File: src/rtl/sample_streamer.sv
// sample_streamer: unpacks 32-bit ROM words into a byte FIFO and releases one sample per sample_tick
module sample_streamer #(
   parameter int          ADDR_W     = 32,
   parameter int unsigned LAST_ADDR  = 1023,
   parameter int          FIFO_DEPTH = 8,
   parameter int          LOOP       = 1
) (
   input  logic              clk,
   input  logic              rst,
   input  logic              aud_en,
   input  logic              sample_tick,
   output logic [ADDR_W-1:0] rom_addr,
   input  logic [31:0]       rom_data,
   output logic [7:0]        sample_o,
   output logic              sample_valid,
   output logic              playing,
   output logic              underrun
);
   localparam int CW = $clog2(FIFO_DEPTH);
   typedef enum logic [1:0] {IDLE, FETCH, UNPACK, DONE} state_t;
   state_t        state;
   logic [7:0]    mem [FIFO_DEPTH];
   logic [CW-1:0] wr_ptr, rd_ptr;
   logic [CW:0]   count;
   logic [31:0]   word_reg;
   logic [1:0]    byte_idx;
   logic          full, empty, push, pop, last;
   assign full    = count == (CW+1)'(FIFO_DEPTH);
   assign empty   = count == '0;
   assign push    = aud_en && state == UNPACK && !full;
   assign pop     = aud_en && sample_tick && !empty;
   assign last    = rom_addr == ADDR_W'(LAST_ADDR);
   assign playing = state == FETCH || state == UNPACK;
   always_ff @(posedge clk)
      if (push) mem[wr_ptr] <= word_reg[{byte_idx, 3'b000} +: 8];
   always_ff @(posedge clk) begin
      if (rst) begin
         state        <= IDLE;
         rom_addr     <= '0;
         wr_ptr       <= '0;
         rd_ptr       <= '0;
         count        <= '0;
         word_reg     <= '0;
         byte_idx     <= '0;
         sample_o     <= '0;
         sample_valid <= 1'b0;
         underrun     <= 1'b0;
      end else if (!aud_en) begin
         // disabling flushes everything except the sticky underrun flag
         state        <= IDLE;
         rom_addr     <= '0;
         wr_ptr       <= '0;
         rd_ptr       <= '0;
         count        <= '0;
         byte_idx     <= '0;
         sample_o     <= '0;
         sample_valid <= 1'b0;
      end else begin
         sample_valid <= pop;
         if (push) wr_ptr <= wr_ptr + 1'b1;
         if (pop) rd_ptr <= rd_ptr + 1'b1;
         count <= count + (CW+1)'(push) - (CW+1)'(pop);
         if (sample_tick) begin
            if (!empty) sample_o <= mem[rd_ptr];
            else if (playing) underrun <= 1'b1;
            else sample_o <= '0;
         end
         case (state)
            IDLE: state <= FETCH;
            FETCH: begin
               word_reg <= rom_data;
               byte_idx <= '0;
               state    <= UNPACK;
            end
            UNPACK:
               if (push) begin
                  byte_idx <= byte_idx + 2'd1;
                  if (byte_idx == 2'd3) begin
                     if (!last || LOOP != 0) state <= FETCH;
                     else state <= DONE;
                     if (!last) rom_addr <= rom_addr + 1'b1;
                     else if (LOOP != 0) rom_addr <= '0;
                  end
               end
            DONE: state <= DONE;
         endcase
      end
   end
endmodule

File: config.mk
export PLATFORM = ihp-sg13g2
export DESIGN_NAME = sample_streamer
export DESIGN_NICKNAME = d
export VERILOG_FILES = /design/src/rtl/sample_streamer.sv
export SDC_FILE = /design/constraint.sdc
export NUM_CORES = 1
export LEC_CHECK = 0
export BUFFER_PORTS_ARGS = -buffer_cell sg13g2_buf_2
export CORE_MARGIN = 22
export CORE_UTILIZATION = 48
export DETAILED_ROUTE_END_ITERATION = 8
export PLACE_DENSITY_LB_ADDON = 0.05
export SLEW_MARGIN = 20
export SYNTH_ARGS = -nofsm -noshare
export SYNTH_HDL_FRONTEND = slang
export SYNTH_SLANG_ARGS = --single-unit
export TNS_END_PERCENT = 100
File: constraint.sdc
create_clock -name clk -period 3.8 [get_ports clk]
set_input_delay 0.38 -clock clk [delete_from_list [all_inputs] [get_ports clk]]
set_output_delay 0.38 -clock clk [all_outputs]
set_load 0.005 [all_outputs]
=== Word-level counts from Yosys, hierarchy flattened ===
Memories as Yosys holds them, arrays and structs flattened. A register that Yosys moved wholly into a read port is not among the register bits.
Cells that the tools add are included.

* Add/sub/neg operators: 6
* Equality and inequality tests: 9
* Shift operators: 1
* Multiplexer cells: 12
* Bitwise operators: 1
* Reduce and logical (&&, ||, !) cells: 17

{| class="wikitable"
|+ Operators by type and width
! kind !! count
|-
| $add A32 B1 Y32 const B || 1
|-
| $eq A32 B10 Y1 const B || 1
|-
| $mux W32 || 1
|-
| $shiftx A32 B6 Y8 || 1
|-
| $mux W8 || 2
|-
| $pmux W2 S4 || 1
|-
| $reduce_and A2 Y1 || 4
|-
| $add A3 B1 Y3 const B || 2
|-
| $eq A2 B2 Y1 const B || 3
|-
| $mux W2 || 3
|-
| $mux W3 || 2
|-
| $add A4 B1 Y4 || 1
|-
| $eq A4 B4 Y1 const B || 1
|-
| $logic_and A1 B1 Y1 || 4
|-
| $logic_not A4 Y1 || 1
|-
| $ne A2 B2 Y1 const B || 2
|-
| $pmux W2 S2 || 1
|-
| $reduce_and A4 Y1 || 1
|-
| $sub A4 B1 Y4 || 1
|-
| $reduce_and A3 Y1 || 1
|-
| $add A2 B1 Y2 const B || 1
|-
| $eq A2 B1 Y1 const B || 1
|-
| $logic_not A1 Y1 || 2
|-
| $logic_not A2 Y1 || 1
|-
| 6 further kinds || 7
|}

* Register bits after elaboration: 88
* Memory bits (writable): 64
* Output and inout bits: 43
* Logic and storage cells: 57
* Memories: 1

{| class="wikitable"
|+ Memories
! memory !! words !! bits a word !! read ports !! clocked after memory_dff !! wr ports !! line !! text
|-
| mem || 8 || 8 || 1 || 1 || 1 || 22 || <nowiki>logic [7:0] mem [FIFO_DEPTH];</nowiki>
|}

=== Longest topological paths before layout ===
Gate-level depths: netlist of the first run.

* Depth in word-level cells: 5
* Gate-level depth with buffers: 9
* Depth with buffers taken out: 5

=== Worst setup path after synthesis of the first run ===
Ideal clock, no wire load.

* Path type: input port to flip-flop
* From: input port aud_en
* To: register rom_addr[27]
* Library setup time: 0.122 ns
* Data arrival time: 1.274 ns
* Required time: 3.678 ns
* Slack: 2.404 ns
* Cell stages on the path: 8
* Path buffers: 3
* Cell sequence: buf_8 > nand3b_1 > buf_2 > a21oi_2 > buf_8 > nand2_1 > nor4_2 > mux2_1

* Longest elaborated chain between the ends: 3
* Elaborated cells on any way between the ends: 5

{| class="wikitable"
|+ Ends and longest elaborated chain
! item !! line !! text
|-
| start: declaration || 10 || <nowiki>input logic aud_en,</nowiki>
|-
| $logic_and A1 B1 Y1 (2 in a row) || 30 || <nowiki>assign push = aud_en && state == UNPACK && !full;</nowiki>
|-
| $reduce_and A3 Y1 (no source line) || - ||
|-
| end signal: assignment || 81 || <nowiki>if (!last) rom_addr <= rom_addr + 1'b1;</nowiki>
|-
| end: declaration || 12 || <nowiki>output logic [ADDR_W-1:0] rom_addr,</nowiki>
|}

Parallel ways exist; a longest one is shown, timed or not.
A chain may end at the register's enable or synchronous reset.

=== Worst setup path after layout of the first run ===
* From: register state[1]
* To: memory mem[0][4]

* Longest elaborated chain between the ends: 5

{| class="wikitable"
|+ Ends and longest elaborated chain
! item !! line !! text
|-
| start: declaration || 21 || <nowiki>state_t state;</nowiki>
|-
| start signal: assignment || 38 || <nowiki>state <= IDLE;</nowiki>
|-
| start signal: assignment || 50 || <nowiki>state <= IDLE;</nowiki>
|-
| start signal: assignment || 69 || <nowiki>IDLE: state <= FETCH;</nowiki>
|-
| $eq A2 B2 Y1 || 30 ||
|-
| $logic_and A1 B1 Y1 (2 in a row) || 30 ||
|-
| $mux W1 || 35 || <nowiki>if (push) mem[wr_ptr] <= word_reg[{byte_idx, 3'b000} +: 8];</nowiki>
|-
| $mux W1 (implied by the code) || 35 ||
|-
| end: declaration || 22 ||
|}

No other way between the ends.

==> results of run 1 <==
## how the worst min path moves through the flow
stage / from / to / slack (ns) / depth (start not counted)
finish: rom_data[4] / word_reg[4] / 0.19 / 3
global route: rom_data[1] / word_reg[1] / 0.18 / 3
CTS: rom_data[1] / word_reg[1] / 0.16 / 3
detailed placement: underrun / underrun / 0.29 / 2
global placement: word_reg[23] / word_reg[23] / 0.29 / 2
floorplan: word_reg[0] / word_reg[0] / 0.28 / 2
## stage by stage
| step | util, % | worst slack, ns | std cells |
|---|---|---|---|
| finish | 59.55 | 1.760 | 919 |
| floorplan | - | 2.404 | 815 |
| detailed placement | 54.12 | 1.530 | 865 |
| global placement | 54.12 | 1.586 | 865 |
| global route | 59.55 | 1.542 | 919 |
| CTS | 59.55 | 1.741 | 919 |
## Yosys cell counts (all sizes together), types with 13 or more instances
| master | count | area share (%) |
|---|---|---|
| a21oi | 50 | 3.5 |
| buf | 66 | 5.0 |
| dfrbpq | 155 | 55 |
| inv | 16 | 0.63 |
| mux2 | 75 | 9.8 |
| mux4 | 24 | 6.6 |
| nand2 | 77 | 4.0 |
| nand3 | 14 | 0.92 |
| nand4 | 27 | 2.1 |
| nor2 | 37 | 1.9 |
| o21ai | 13 | 0.85 |
| xor2 | 25 | 2.6 |
## layout by cell type, fill, tap and decap left out, drive strengths merged, types with 9 or more instances in the layout
cell,n
and2,11
nand2,77
mux2,75
nand3,14
xor2,25
mux4,24
dfrbpq,155
nor2,37
or3,10
a22oi,9
inv,21
nor4,11
o21ai,13
a21oi,50
tiehi,155
buf,165
nand4,27
## routing by layer
| metal | track usage, % | vias up | wire [µm] |
|---|---|---|---|
| Metal2 | 17.52 | 2343 | 12580 |
| Metal4 | 0 | 0 | 369 |
| Metal5 | 0 | - | 0 |
| Metal1 | - | 2833 | - |
| Metal3 | 12.60 | 74 | 11580 |
## report_power, final
part | switching, W | internal [W]
Sequential | 0.00000610 | 0.00223
Clock | 0.000550 | 0.00125
Combinational | 0.0000569 | 0.0000323
## worst max-delay path, cell delays in order, from the launching register on
cell and delay (ns):
dfrbpq_1 0.23, nand3b_1 0.31, a21o_1 0.26, nor4_1 0.80, mux2_1 0.31
## kinds of logic after synthesis
logic type,after synthesis,synth area share (%)
AND/OR/NAND/NOR,219,14.53
flip-flops,155,54.87
multiplexers,99,16.44
buffers and inverters,82,5.611
AO/OA/AOI/OAI,75,5.359
XOR/XNOR,30,3.146
other,1,0.05244
## layout make-up
cell class	count	area, µm²
sequential	155	7593
fill	1447	11400
clock inverter	5	27.22
timing repair buffer	116	983.4
multi-input combinational	423	5463
tie	155	1125
inverter	16	87.09
clock buffer	49	1504
==> qor.txt, run 1 <==
Outcome: complete, but fails checks
Violated checks: fanout limit
Relative slew slack: 59.38%
Peak fanout along the critical path: 8
DR pass1 iterations: 4
#FFs+latches synth: 155
Total grt overflow: 0
Max Clock Freq: 490.3 MHz
Period minus WS final: 2.040 ns
Worst r2r path cells: 4
Max reg flops: 64
Share of layout cells above drive strength 1: 15.23%
Pins over their fanout limit: 1
Worst hold path class: in -> reg
PD cells: 246.0 mW/mm²
Vias in the first global route: 5,669
Setup_tns: 0 ns
Port-buffer cells: 78
End of the critical path: mem[0][4]
CTS sink count: 155
Count of cell types in the netlist: 35
Clk buf depth: 3
Register-to-register path setup slack: 1.76 ns
Max rail drop VDD: 3.834 mV
Worst skew pair latency: 0.37 ns
Hold WS: 0.1878 ns
HPWL Detailed: 18,340 µm
Largest net degree at the start of global routing: 17
Htree depth: 5
Routability cong.: 0.5409
Lkg Pwr: 811.2 nW
Die X: 213.8 µm
Maxcap violations: 0
CP endpoint kind: flop
Top-Level Pins: 79
CTS resizes: 0
CTS tree: built
Clk_skew: 0.01558 ns
Root Buffer: buf_8
First-pass GRT wire length: 38,650 µm
Final Setup Violations: 0
Vias: 5,250
Routed len/inst: 26.69 µm
ANT nets after route: 0
Crit. Startpoint: state[1]
Post-route DRC: 0
Total CTS buffers: 49
Final Cell Area: 0.01678 mm²
Tot Pwr: 0.004129 W
Hold Vio Cnt, Final: 0
Worst Path Arrival: 2.28 ns
Yosys Warn Count: 1
Worst Path Required: 4.04 ns
Fin crit share: 53.68%
Seq/Total Area, Yosys: 54.87%
Area Growth Syn to Fin: 21.26%
Final Slew Violations: 0
Startpoint Class: flop
DP Area: 0.01525 mm²
Mapped Area: 0.01384 mm²
Initial antenna violation count: 0
RSZ-0062 raised after global routing: false
Core area: 0.02818 mm²
Ys flop type: dfrbpq_1
1st-iter DRT viols: 187
Clock transition at path regs: 0.03 ns
Die H: 213.8 µm
Tap cell count: 0
Post-CTS setup buffers: 0
Hold-fix buffers, CTS: 0
Syn avg cell area: 20.94 µm²
GRT Util Overall: 7.401%
DRT Wirelength: 24,530 µm
R2R Path Start: state[1]
RR Endpoint: mem[0][4]
Crit path kind: reg -> reg
N_diodes: 0
Post-DR vias/cell: 5.713
Least-Margin Pin Slew: 1.018 ns
Row cnt: 44
Mapped Cells: 661
Die footprint: 0.04571 mm²
Nets: 952
Initial Utilization: 49.11%
No activity file was read; power rests on OpenSTA's default activity.
==> run 2, diff against run 1 <==
Clock period 3.8 ns to 1.9 ns, I/O delays scaled along.
==> run 2 against run 1 <==
  * Setup slack got worse by 1.5 ns
  * Total power up 100%
  * The flow still finishes with violations (fanout limit)
  * Flip-flop and latch count did not move
  * Clock-buffer cell count did not move
  * Largest power group unchanged
  * Maximum frequency is 26% higher
  * Global-route usage about the same
  * Combinational power grew 140%
  * Sequential power rose by 100%
==> qor.txt, run 2 (same netlist as run 1, synthesis figures left out) <==
Outcome: complete, but fails checks
Violated checks: fanout limit
CTS resizes: 0
Die H: 213.8 µm
PD cells: 476.9 mW/mm²
Worst skew pair latency: 0.37 ns
Pins over their fanout limit: 1
Final Setup Violations: 0
Row cnt: 44
Startpoint Class: flop
DR WL Metal4: 369 µm
Htree depth: 5
Area of the multi-input gates: 0.005463 mm²
Routed len/inst: 25.79 µm
ANT nets after route: 0
Area Growth Syn to Fin: 25.41%
Die footprint: 0.04571 mm²
RSZ-0062 raised after global routing: false
CTS sink count: 155
Largest net degree at the start of global routing: 17
Die X: 213.8 µm
CTS tree: built
Total grt overflow: 0
Fin crit share: 85.53%
Lkg Pwr: 789.5 nW
Nets: 990
Hold Vio Cnt, Final: 0
Fillers: 1,378
Vias: 5,327
Commonest non-fill, non-tap cells in the layout: dfrbpq_1 (155), tiehi (155), buf_2 (78)
1st-iter DRT viols: 200
Vias in the first global route: 5,793
Worst r2r path cells: 6
Max Clock Freq: 615.4 MHz
N_diodes: 0
DRT Wirelength: 24,680 µm
Hold depth: 3
Post-CTS setup buffers: 0
Port-buffer cells: 78
Period minus WS final: 1.625 ns
Tot Pwr: 0.008277 W
Post-DR vias/cell: 5.566
Hold Path End: word_reg[13]
Total CTS buffers: 49
GRT Util Overall: 7.399%
Metal3 WL: 11,760 µm
Worst slack at placement: 0.2619 ns
Relative slew slack: 72.25%
First-pass GRT wire length: 38,460 µm
Clock transition at path regs: 0.02 ns
RR Endpoint: rom_addr[30]
Hold-fix buffers, CTS: 31
Max rail drop VDD: 8.301 mV
Tap cell count: 0
Worst hold path class: in -> reg
Initial Utilization: 49.11%
Setup_tns: 0 ns
DR pass1 iterations: 4
Worst Hold Launch: rom_data[13]
Routability cong.: 0.5350
Worst Path Arrival: 1.87 ns
Register-to-register path setup slack: 0.27 ns
Core area: 0.02818 mm²
Peak fanout along the critical path: 8
Final Slew Violations: 0
Share of layout cells above drive strength 1: 14.73%
CP endpoint kind: flop
HPWL Detailed: 18,150 µm
Initial antenna violation count: 0
Register Area: 0.007593 mm²
Post-route DRC: 0
Top-Level Pins: 79
Max reg flops: 64
Crit path kind: reg -> reg
Maxcap violations: 0
Worst Path Required: 2.14 ns
Final setup margin: 0.2749 ns
Top Layer Used: Metal4
Metal2 WL: 12,550 µm
Clk_skew: 0.005720 ns
Root Buffer: buf_8
Least-Margin Pin Slew: 0.6957 ns
Clk buf depth: 3
R2R Path Start: rom_addr[17]
run 2: cell types whose count changed in the layout (fill, tap and decap cells not counted):
cell / delta
buf_1: +6
buf_8: +1
dlygate4sd3_1: +31
run 2: report_power, final:
group | internal [W] | total [W] | switching [W]
sequential | 0.00446 | 0.00448 | 0.0000117
clock | 0.00250 | 0.00358 | 0.00108
combinational | 0.0000997 | 0.000218 | 0.000118
total | 0.00707 | 0.00828 | 0.00121
run 2: worst max-delay path by stage:
stage | start | to | cells after the start
after global routing | rom_addr[17] | rom_addr[30] | 6
after detailed placement | aud_en | rom_addr[26] | 8
final | rom_addr[17] | rom_addr[30] | 6
after CTS | rom_addr[17] | rom_addr[30] | 6
after floorplan | byte_idx[1] | rom_addr[27] | 8
after global placement | aud_en | rom_addr[31] | 9
run 2: final cells by class:
class                           instances  area share [%]
Sequential cell                       155           43.75
Multi-Input combinational cell        423           31.48
Timing Repair Buffer                  154           8.969
Clock buffer                           49           8.666
Tie cell                              155           6.481
Inverter                               16          0.5018
Clock inverter                          5          0.1568
run 2: metal layers:
metal   global-route usage (%)  vias up
Metal4                 0.01961        0
Metal3                   12.81       63
Metal2                   17.22     2352
Metal5                       0        -
Metal1                       -     2912
run 2: critical path: stages, from the launching register on:
cell	delay, ns
dfrbpq_1	0.26
nand4_1	0.36
nor4_2	0.28
nand3_1	0.18
buf_1	0.17
or3_1	0.18
a21oi_2	0.07
run 2: stage by stage:
step                      area [µm²]  utilization [%]  hold WS (ns)  instances
after floorplan                14960                -        0.2765        815
after global placement         15320            54.36        0.2854        872
after detailed placement       15320            54.36        0.2904        872
after CTS                      17360            61.59      0.007403        957
after global routing           17360            61.59       0.02030        957
final                          17360            61.59       0.03404        957
